File: src/rtl/bsg_rocket_pkg.sv
// Shared NASTI tunnel types, packet defaults and decoder FSM encoding.
package bsg_rocket_pkg;

    localparam int unsigned NastiAddrWidth = 32;
    localparam int unsigned NastiIdWidth   = 5;
    localparam int unsigned NastiDataWidth = 32;
    localparam int unsigned NastiStrbWidth = NastiDataWidth / 8;

    typedef struct packed {
        logic [NastiAddrWidth-1:0] addr;
        logic [NastiIdWidth-1:0]   id;
        logic                      rw;
    } bsg_nasti_sa_pkt;

    localparam int unsigned TunWidth = $bits(bsg_nasti_sa_pkt);

    typedef logic [TunWidth-1:0] bsg_tun_dmx_t;

    // Data words share the tunnel width with address words; upper bits are padding.
    typedef struct packed {
        logic [TunWidth-NastiDataWidth-2:0] pad;
        logic [NastiDataWidth-1:0]          data;
        logic                               last;
    } bsg_nasti_sw_pkt;

    typedef struct packed {
        logic [NastiAddrWidth-1:0] addr;
        logic [7:0]                len;
        logic [2:0]                size;
        logic [1:0]                burst;
        logic [NastiIdWidth-1:0]   id;
    } bsg_nasti_a_pkt;

    typedef struct packed {
        logic [NastiDataWidth-1:0] data;
        logic [NastiStrbWidth-1:0] strb;
        logic                      last;
    } bsg_nasti_w_pkt;

    typedef struct packed {
        logic [NastiIdWidth-1:0] id;
        logic [1:0]              resp;
    } bsg_nasti_b_pkt;

    localparam logic [7:0]                NastiLenDefault   = 8'd0;
    localparam logic [2:0]                NastiSizeDefault  = 3'd2;
    localparam logic [1:0]                NastiBurstDefault = 2'b01;
    localparam logic [NastiStrbWidth-1:0] NastiStrbDefault  = '1;

    typedef enum logic [5:0] {
        StIdle  = 6'b000001,
        StRaddr = 6'b000010,
        StWaddr = 6'b000100,
        StWwait = 6'b001000,
        StWdata = 6'b010000,
        StWresp = 6'b100000
    } req_state_e;

    function automatic bsg_nasti_a_pkt make_a_pkt(input bsg_nasti_sa_pkt sa);
        bsg_nasti_a_pkt p;
        p.addr  = sa.addr;
        p.len   = NastiLenDefault;
        p.size  = NastiSizeDefault;
        p.burst = NastiBurstDefault;
        p.id    = sa.id;
        return p;
    endfunction

endpackage

File: src/rtl/bsg_nasti_master_req.sv
// Decodes tunnelled NASTI request words into AR / AW / W transactions and sinks B responses,
// counting non-OKAY responses with a saturating counter.
module bsg_nasti_master_req
    import bsg_rocket_pkg::*;
#(
    parameter int unsigned err_cnt_width_p = 8
) (
    input  logic                       clk_i,
    input  logic                       reset_n_i,
    input  logic                       req_valid_i,
    input  bsg_tun_dmx_t               req_data_i,
    output logic                       req_yumi_o,
    output logic                       nasti_ar_valid_o,
    output bsg_nasti_a_pkt             nasti_ar_data_o,
    input  logic                       nasti_ar_ready_i,
    output logic                       nasti_aw_valid_o,
    output bsg_nasti_a_pkt             nasti_aw_data_o,
    input  logic                       nasti_aw_ready_i,
    output logic                       nasti_w_valid_o,
    output bsg_nasti_w_pkt             nasti_w_data_o,
    input  logic                       nasti_w_ready_i,
    input  logic                       nasti_b_valid_i,
    input  bsg_nasti_b_pkt             nasti_b_data_i,
    output logic                       nasti_b_ready_o,
    output logic [err_cnt_width_p-1:0] b_err_cnt_o
);

    req_state_e                 state_q, state_d;
    bsg_tun_dmx_t               data_q, data_d;
    logic [err_cnt_width_p-1:0] cnt_q, cnt_d;
    logic                       yumi;
    logic                       b_accept;
    bsg_nasti_sa_pkt            req_sa, hold_sa;
    bsg_nasti_sw_pkt            hold_sw;
    logic                       unused_fields;

    assign req_sa  = bsg_nasti_sa_pkt'(req_data_i);
    assign hold_sa = bsg_nasti_sa_pkt'(data_q);
    assign hold_sw = bsg_nasti_sw_pkt'(data_q);

    assign nasti_ar_data_o = make_a_pkt(hold_sa);
    assign nasti_aw_data_o = make_a_pkt(hold_sa);
    assign nasti_w_data_o  = '{data: hold_sw.data, strb: NastiStrbDefault, last: hold_sw.last};

    // Direction is taken from the incoming word so the branch lands in the same cycle as the latch.
    assign unused_fields = ^{req_sa.addr, req_sa.id, hold_sa.rw, hold_sw.pad, nasti_b_data_i.id};

    always_comb begin
        state_d          = state_q;
        data_d           = data_q;
        yumi             = 1'b0;
        nasti_ar_valid_o = 1'b0;
        nasti_aw_valid_o = 1'b0;
        nasti_w_valid_o  = 1'b0;
        nasti_b_ready_o  = 1'b0;
        unique case (state_q)
            StIdle: begin
                yumi = req_valid_i;
                if (req_valid_i) begin
                    data_d  = req_data_i;
                    state_d = req_sa.rw ? StWaddr : StRaddr;
                end
            end
            StRaddr: begin
                nasti_ar_valid_o = 1'b1;
                if (nasti_ar_ready_i) state_d = StIdle;
            end
            StWaddr: begin
                nasti_aw_valid_o = 1'b1;
                if (nasti_aw_ready_i) state_d = StWwait;
            end
            StWwait: begin
                yumi = req_valid_i;
                if (req_valid_i) begin
                    data_d  = req_data_i;
                    state_d = StWdata;
                end
            end
            StWdata: begin
                nasti_w_valid_o = 1'b1;
                if (nasti_w_ready_i) state_d = hold_sw.last ? StWresp : StWwait;
            end
            StWresp: begin
                nasti_b_ready_o = 1'b1;
                if (nasti_b_valid_i) state_d = StIdle;
            end
            default: state_d = StIdle;
        endcase
    end

    // The idle state would otherwise echo req_valid_i while reset is held.
    assign req_yumi_o = yumi & reset_n_i;

    assign b_accept = nasti_b_valid_i & nasti_b_ready_o;

    always_comb begin
        cnt_d = cnt_q;
        if (b_accept && (nasti_b_data_i.resp != 2'b00) && (cnt_q != '1)) begin
            cnt_d = cnt_q + {{(err_cnt_width_p-1){1'b0}}, 1'b1};
        end
    end

    assign b_err_cnt_o = cnt_q;

    always_ff @(posedge clk_i or negedge reset_n_i) begin
        if (!reset_n_i) begin
            state_q <= StIdle;
            data_q  <= '0;
            cnt_q   <= '0;
        end else begin
            state_q <= state_d;
            data_q  <= data_d;
            cnt_q   <= cnt_d;
        end
    end

endmodule
File: config.mk
export PLATFORM = ihp-sg13g2
export DESIGN_NAME = bsg_nasti_master_req
export DESIGN_NICKNAME = d
export VERILOG_FILES = /design/src/rtl/bsg_rocket_pkg.sv /design/src/rtl/bsg_nasti_master_req.sv
export SDC_FILE = /design/constraint.sdc
export NUM_CORES = 1
export LEC_CHECK = 0
export BUFFER_PORTS_ARGS = -buffer_cell sg13g2_buf_2
export CORE_ASPECT_RATIO = 0.9
export CORE_MARGIN = 20
export CORE_UTILIZATION = 47
export CTS_CLUSTER_DIAMETER = 150
export DETAILED_ROUTE_END_ITERATION = 8
export PLACE_DENSITY = 0.93
export SYNTH_ARGS = -nofsm -noshare
export SYNTH_HDL_FRONTEND = slang
export SYNTH_SLANG_ARGS = --single-unit
File: constraint.sdc
create_clock -name clk_i -period 2.7 [get_ports clk_i]
set_input_delay 0.54 -clock clk_i [delete_from_list [all_inputs] [get_ports clk_i]]
set_output_delay 0.54 -clock clk_i [all_outputs]
set_load 0.005 [all_outputs]
==> reports/summary.md, run 1 <==
• 4808 sq um — post-synthesis instance area
• 1170 ps — arrival time of data at the critical path endpoint
• 264 — Mapped Cells
• 0% — grt Metal4 use
• 7.889% — Tot GR Track Use
• 0 — pins over their fanout limit
• 9 — number of buffers created by CTS
• 0 — MaxCap Viol Count
• 11.87 mm — total detailed-routing wirelength
• 266.6 nW — Static Leakage
• 52.98% — proportion of synthesized chip area in sequential cells
• 146.6 um — die width
• 2028 — via count of the first global-routing pass
• 79 — initial drt markers
• 2160 ps — worst path required time
• 3.130 mW — post-layout power
• 166 — Buffers on Ports
• 230 ps — clock network latency to the later pin of the worst-skew pair
• 3 — deepest level of the CTS H-tree
• 246.8 ps — measured slew at the worst slew-check pin
• 0 — CTS resizes
• 22.87% — Syn-to-layout area delta
• output port — crit path capture type
• 1 — Worst Hold Depth
• 90.16% — Max transition margin
• 0 — DRC Markers
• 7 — cells on worst reg2reg path
• 430 — number of nets in the layout
• 0 — grt ovf
• dfrbpq_1 — cell type with the largest total area after synthesis
• 0 — post-CTS setup repair buffer count
• no — unrepaired setup endpoints after global routing
• 5.302 ps — Worst Skew
• 4 — Pre-antenna DRT Iters
• 0 — number of inserted diodes
• 0 — final setup violation count
• 0 — number of nets with antenna violations after detailed routing
• dfrbpq_1 53%, mux2_1 15%, buf_1 15%, buf_16 1.9%, nand4_1 1.6% — top cells by area, synth
• complete, no violations — run status
• 529.9 nW/um^2 — power per standard cell area
• 166 x buf_2, 52 x dfrbpq_1, 40 x mux2_1, 22 x tielo, 13 x buf_1 — commonest cells after routing, fill and taps aside
• 367 — Post-Place Cells
• 2 — deepest clock path buffer count
• 9.1% — clock network power share
• buf_2 — commonest non-fill, non-tap cell in the layout
• 11.79% — GR Metal3 Demand/Resource
• flip-flop to flip-flop — class of the worst hold path
• 0.6159 — final estimated routing congestion in global placement
• 63.25% — period utilization
• 1708 ps — Final min period
• flip-flop to output port — worst setup path category
• 9 — maximum number of pins on one net before global-route repair
• 52.98% — share of Yosys cell area claimed by the top area cell type
• flip-flop — startpoint type of the worst setup path
• 50 ps — clock slew seen by the registers of the worst setup and hold paths
• 0 — num tapcells
• 37.8% — proportion of power drawn by combinational gates
• 16.69 mm — first-pass GRT wire length
• 0 — number of antenna violations at the first check in global routing
• 31.25 um — DR WL/cell
• 0.8289 mW — power spent charging and discharging nets
• 0 — final hold viol count
• 519 — FILL cells
• 4297 uV — peak supply drop
• 5.000 — vias per std cell
• 202 — io pins
• 0 — total count of max-transition violations in the final report
• 1 — count of synthesis-stage warnings from yosys
• 21.09% — Metal2 capacity usage during global routing
• 1900 — DR vias
• built — CTS tree
• 0 — hold buffers post-CTS
• 49.96% — Initial Utilization
• 18.21 sq um — Syn Area/Cell
• 380 — non-filler instance count after layout
• 53.1% — share of power burned in registers
• 9624 sq um — core box area
• buf_4 — clock tree root driver cell
• 136.0 um — Die H
• Metal2 — global-route layer with the greatest usage
• 52 — clock sink total
• 10.26 mm — sum of net half-perimeters after detailed placement
• 6 — critical-path maximum fanout
• 47.37% — share of layout cells above drive strength 1
• 0.5855 GHz — maximum achievable frequency
• 2.301 mW — Internal Dissipation
• 24 — number of rows created at floorplan
• 52 — synthesis-stage register bit count
• 19930 sq um — Total Die Area
• 26.48% — net switching share of the total power
• 0 ps — Setup Total Neg Slack
• 34 — count of distinct cell types in the synthesized netlist
[power by group through the flow]
| stage | Clock (mW) | Sequential [mW] | Combinational (mW) |
|---|---|---|---|
| floorplan | 0 | 1.63 | 0.729 |
| finish | 0.285 | 1.66 | 1.18 |
| global route | 0.324 | 1.70 | 1.28 |
| CTS | 0.296 | 1.67 | 1.20 |
| detailed placement | 0 | 1.68 | 1.19 |
| global placement | 0 | 1.66 | 1.16 |
[layer usage]
metal   routed length, um  vias to the layer above
Metal2               6735                      871
Metal1                  -                     1023
Metal4                 54                        0
Metal3               5084                        6
Metal5                  0                        -
[worst paths after layout]
check | from | endpoint | slack (ps)
min in group asynchronous | reset_n_i | data_q[6]$_DFFE_PN0P_ | 690
min reg2reg | b_err_cnt_o[7]$_DFFE_PN0P_ | b_err_cnt_o[7]$_DFFE_PN0P_ | 320
max | state_q[2]$_DFFE_PN0P_ | req_yumi_o | 990
max reg2reg | state_q[2]$_DFFE_PN0P_ | data_q[26]$_DFFE_PN0P_ | 1160
max in group asynchronous | reset_n_i | b_err_cnt_o[6]$_DFFE_PN0P_ | 1450
min | b_err_cnt_o[7]$_DFFE_PN0P_ | b_err_cnt_o[7]$_DFFE_PN0P_ | 320
[Yosys cell counts]
master	count
buf_1	99
dfrbpq_1	52
mux2_1	40
inv_1	8
o21ai_1	8
nand4_1	7
nor2_1	6
xnor2_1	5
nand2_1	4
nand3_1	4
and4_1	2
buf_16	2
nand2b_1	2
nor3_1	2
nor4_2	2
or2_1	2
or4_1	2
a21o_1	1
a21oi_1	1
and2_1	1
and3_1	1
buf_2	1
buf_4	1
buf_8	1
inv_2	1
nand2_2	1
nand3b_1	1
nor2b_1	1
nor2b_2	1
nor4_1	1
or3_1	1
tiehi	1
tielo	1
xor2_1	1
[critical path, stage by stage (launching register included)]
cell	delay [ps]
dfrbpq_1	230
nor4_2	260
o21ai_1	180
inv_2	60
and3_1	120
buf_2	80
[flip-flops by register name (all words and copies together) (netlist names)]
| signal | cells |
|---|---|
| state_q | 6 |
| data_q | 38 |
| b_err_cnt_o | 8 |
[per-stage QoR]
step                      util [%]  hold WS (ps)  area, sq um  setup slack (ps)
after floorplan                  -         286.8         5011              1407
after global placement       59.80         294.2         5755              1228
after detailed placement     59.80         306.5         5755              1198
after CTS                    61.39         320.7         5908              1001
after global routing         61.39         336.1         5908             896.3
final                        61.39         323.4         5908             992.2
[cells by family after synthesis]
logic type / synth area share [%]
AO/OA/AOI/OAI: 1.962
XOR/XNOR: 1.811
buffers and inverters: 18.87
flip-flops: 52.98
multiplexers: 15.09
other: 0.3019
AND/OR/NAND/NOR: 8.981
[cell type report]
class,instances,area [sq um],area share [%]
clock inverters,4,21.77,0.3686
repair buffers,179,1600,27.09
clock buffers,9,130.6,2.211
tie cells,30,217.7,3.686
inverters,9,50.80,0.8600
multi-input cells,97,1339,22.67
flip-flops and latches,52,2547,43.12
(Power assumes the default switching activity.)
==> run 2, diff against run 1 <==
Settings changed: ABC_AREA set to 1, CORE_UTILIZATION 47 to 44, PLACE_DENSITY 0.93 to 0.87.
Clock period 2.7 ns to 1.7 ns, I/O delays scaled along.
==> run 2 against run 1 <==
  * Sequential share of layout area fell by 1.4 points
  * Synthesized area rose by 1.4%
  * Design area rose by 3.4%
  * Worst hold slack got worse by 24 ps
  * Via count rose by 8.7%
  * Wire length rose by 1.5%
  * Die area rose by 5.9%
  * Largest power group unchanged
  * Critical path type unchanged
  * Final cell count rose by 12%
==> reports/summary.md, run 2 <==
• complete, no violations — run status
• buf_1 — leading cell type by number of instances after synthesis
• 28.22 um — DR WL/cell, -9.7%
• 9 — maximum number of pins on one net before global-route repair, unchanged
• 2256 — via count of the first global-routing pass, +11%
• 52 — clock sink total, unchanged
• 406.0 ps — measured slew at the worst slew-check pin, +159.2 ps
• 0.6979 GHz — maximum achievable frequency
• 17.03 mm — first-pass GRT wire length, +2.0%
• 166 — Buffers on Ports, unchanged
• 15.98 sq um — Syn Area/Cell, -12%
• 46.73% — Initial Utilization, -3.2 points
• dfrbpq_1 — Main synth FF type
• 0 — MaxCap Viol Count, unchanged
• 6111 sq um — total non-filler cell area in the finished layout, +3.4%
• 12.05 mm — total detailed-routing wirelength, +1.5%
• dfrbpq_1 52%, buf_1 15%, mux2_1 14%, nand2_1 5.5%, nand3_1 2.8% — top cells by area, synth
• 0 — CTS resizes, unchanged
• flip-flop — startpoint type of the worst setup path
• 6.119 ps — Worst Skew, +0.8168 ps
• 4.838 — vias per std cell, -3.2%
• 3 — deepest level of the CTS H-tree, unchanged
• 305 — Mapped Cells, +16%
• 0 ps — Setup Total Neg Slack, unchanged
• 151.0 um — die width, +3.0%
• 811.4 nW/um^2 — power per standard cell area, +53%
• 11900 uV — peak supply drop, +180%
• 0 — final setup violation count, unchanged
• 477 — number of nets in the layout, +11%
• 2 — deepest clock path buffer count, unchanged
• dfrbpq_1 — slowest stage cell on the critical path
• 1433 ps — Final min period
• 300 ps — worst setup slack for register-to-register paths, -860 ps
• data_q[19]$_DFFE_PN0P_ — r2r endpoint
• 5951 sq um — post-place instance area, +3.4%
• 0 — total count of max-transition violations in the final report, unchanged
• 0 — number of nets with antenna violations after detailed routing, unchanged
• 310.6 nW — Static Leakage, +17%
• input port to asynchronous set/reset pin — class of the worst hold path
• 0 — grt ovf, unchanged
• 10430 sq um — core box area, +8.4%
• 10.45 mm — sum of net half-perimeters after detailed placement, +1.8%
• 8 — cells on worst reg2reg path, +1
• no — unrepaired setup endpoints after global routing
• 21110 sq um — Total Die Area, +5.9%
• 49 um — Metal4 layer wire length in the routed design, -9.3%
• 1 — Buf/Inv on CP, -1
• 568 — FILL cells, +9.4%
• 4 — Pre-antenna DRT Iters, unchanged
• 83.81% — Max transition margin, -6.3 points
• 5.078 mm — Metal3 Routed Length, -0.12%
• simple AND/OR/NAND/NOR gates — top cell family by delay on the critical path
• 50 ps — clock slew seen by the registers of the worst setup and hold paths, about the same
• buf_2 — commonest non-fill, non-tap cell in the layout
• 0 — final hold viol count, unchanged
• 0.5880 — final estimated routing congestion in global placement, -4.5%
• state_q[3]$_DFFE_PN0P_ — source of the worst register-to-register timing path
• 100 x buf_1, 52 x dfrbpq_1, 37 x mux2_1, 37 x nand2_1, 18 x nor2_1 — most frequent cells after synthesis
• dfrbpq_1 — cell type with the largest total area after synthesis
• built — CTS tree
• 4 — critical-path maximum fanout, -2
• 0 — num tapcells, unchanged
• 42.86% — share of layout cells above drive strength 1, -4.5 points
• 220 ps — clock network latency to the later pin of the worst-skew pair, about the same
• 9 — number of buffers created by CTS, unchanged
• 0 — pins over their fanout limit, unchanged
• 58.57% — core occupancy in the finished layout, -2.8 points
• 77 — initial drt markers, -2.5%
• 52.25% — share of Yosys cell area claimed by the top area cell type, -0.73 points
• 1 — count of synthesis-stage warnings from yosys, unchanged
• 6.922 mm — length of routed wiring on Metal2, +2.8%
• 427 — non-filler instance count after layout, +12%
• 0 — post-CTS setup repair buffer count, unchanged
• 38 — max FFs per register, unchanged
• 1090 ps — arrival time of data at the critical path endpoint, -80 ps
• 2066 — DR vias, +8.7%
• 52 — synthesis-stage register bit count, unchanged
• 25.34% — Syn-to-layout area delta
• buf_4 — clock tree root driver cell
• 52.25% — proportion of synthesized chip area in sequential cells, -0.73 points
• nor2_1, nand3_1, o21ai_1, nand2_2, nor2b_1, buf_2 — Critical Path, Cell by Cell
• 0 — number of antenna violations at the first check in global routing, unchanged
• 84.28% — period utilization
• 4.958 mW — post-layout power, +58%
• 25 — number of rows created at floorplan, +4.2%
• 0 — hold buffers post-CTS, unchanged
• 413 — Post-Place Cells, +13%
• 210 ps — largest stage delay on the critical path, -50 ps
• output port — crit path capture type
• flip-flop to output port — worst setup path category
• 202 — io pins, unchanged
• 1360 ps — worst path required time, -800 ps
• 139.9 um — Die H, +2.9%
• 7.405% — Tot GR Track Use, -0.48 points
• 0 — number of inserted diodes, unchanged
• 169 x buf_2, 52 x dfrbpq_1, 37 x nand2_1, 37 x mux2_1, 22 x tielo — commonest cells after routing, fill and taps aside
• 0 — DRC Markers, unchanged
• data_q — Biggest register
• 21 — count of distinct cell types in the synthesized netlist, -38%
• 4875 sq um — post-synthesis instance area, +1.4%
## run 2: report_power, final
part,internal [mW],switching [mW],total [mW]
Clock,0.202,0.253,0.456
Sequential,2.34,0.291,2.63
Combinational,1.11,0.765,1.88
## run 2: worst max path at each step
stage                           start                endpoint  slack [ps]  cells past startpoint
2_1_floorplan  state_q[0]$_DFFE_PN1P_              req_yumi_o         560                      7
3_3_place_gp   state_q[0]$_DFFE_PN1P_  data_q[19]$_DFFE_PN0P_         380                      8
4_1_cts        state_q[3]$_DFFE_PN0P_              req_yumi_o         100                      6
3_5_place_dp   state_q[3]$_DFFE_PN0P_  data_q[19]$_DFFE_PN0P_         340                      7
6_report       state_q[3]$_DFFE_PN0P_              req_yumi_o         270                      6
5_1_grt        state_q[4]$_DFFE_PN0P_              req_yumi_o         100                      6
## run 2: cell families (layout without fill, tap and decap cells)
logic type      Yosys count  in the layout  share of synthesized area [%]
buf+inv                 120            214                          17.90
simple gates             86             86                          14.07
flops                    52             52                          52.25
mux                      37             37                          13.77
compound gates            6              6                          1.116
other cells               2             30                         0.2977
xor+xnor                  2              2                         0.5955
## run 2: final cells by class
| class | instances | area, sq um | area share, % |
|---|---|---|---|
| clock inverters | 4 | 21.77 | 0.3563 |
| inverters | 16 | 88.91 | 1.455 |
| repair buffers | 185 | 1664 | 27.23 |
| flip-flops and latches | 52 | 2547 | 41.69 |
| tie cells | 30 | 217.7 | 3.563 |
| clock buffers | 9 | 130.6 | 2.138 |
| multi-input cells | 131 | 1441 | 23.57 |
## run 2: routing by layer
layer	vias up	part of all wire [%]	global-route usage (%)
Metal5	-	0	0
Metal4	0	0.41	0
Metal3	11	42	11.23
Metal2	923	57	19.19
Metal1	1132	-	-
## run 2: per-stage QoR
step / setup WS [ps] / hold WS (ps)
2_1_floorplan: 563.1 / 283.9
3_3_place_gp: 377.3 / 294.4
3_5_place_dp: 342.5 / 296.2
4_1_cts: 103.6 / 285.3
5_1_grt: 104.1 / 274.1
6_report: 267.2 / 299.0
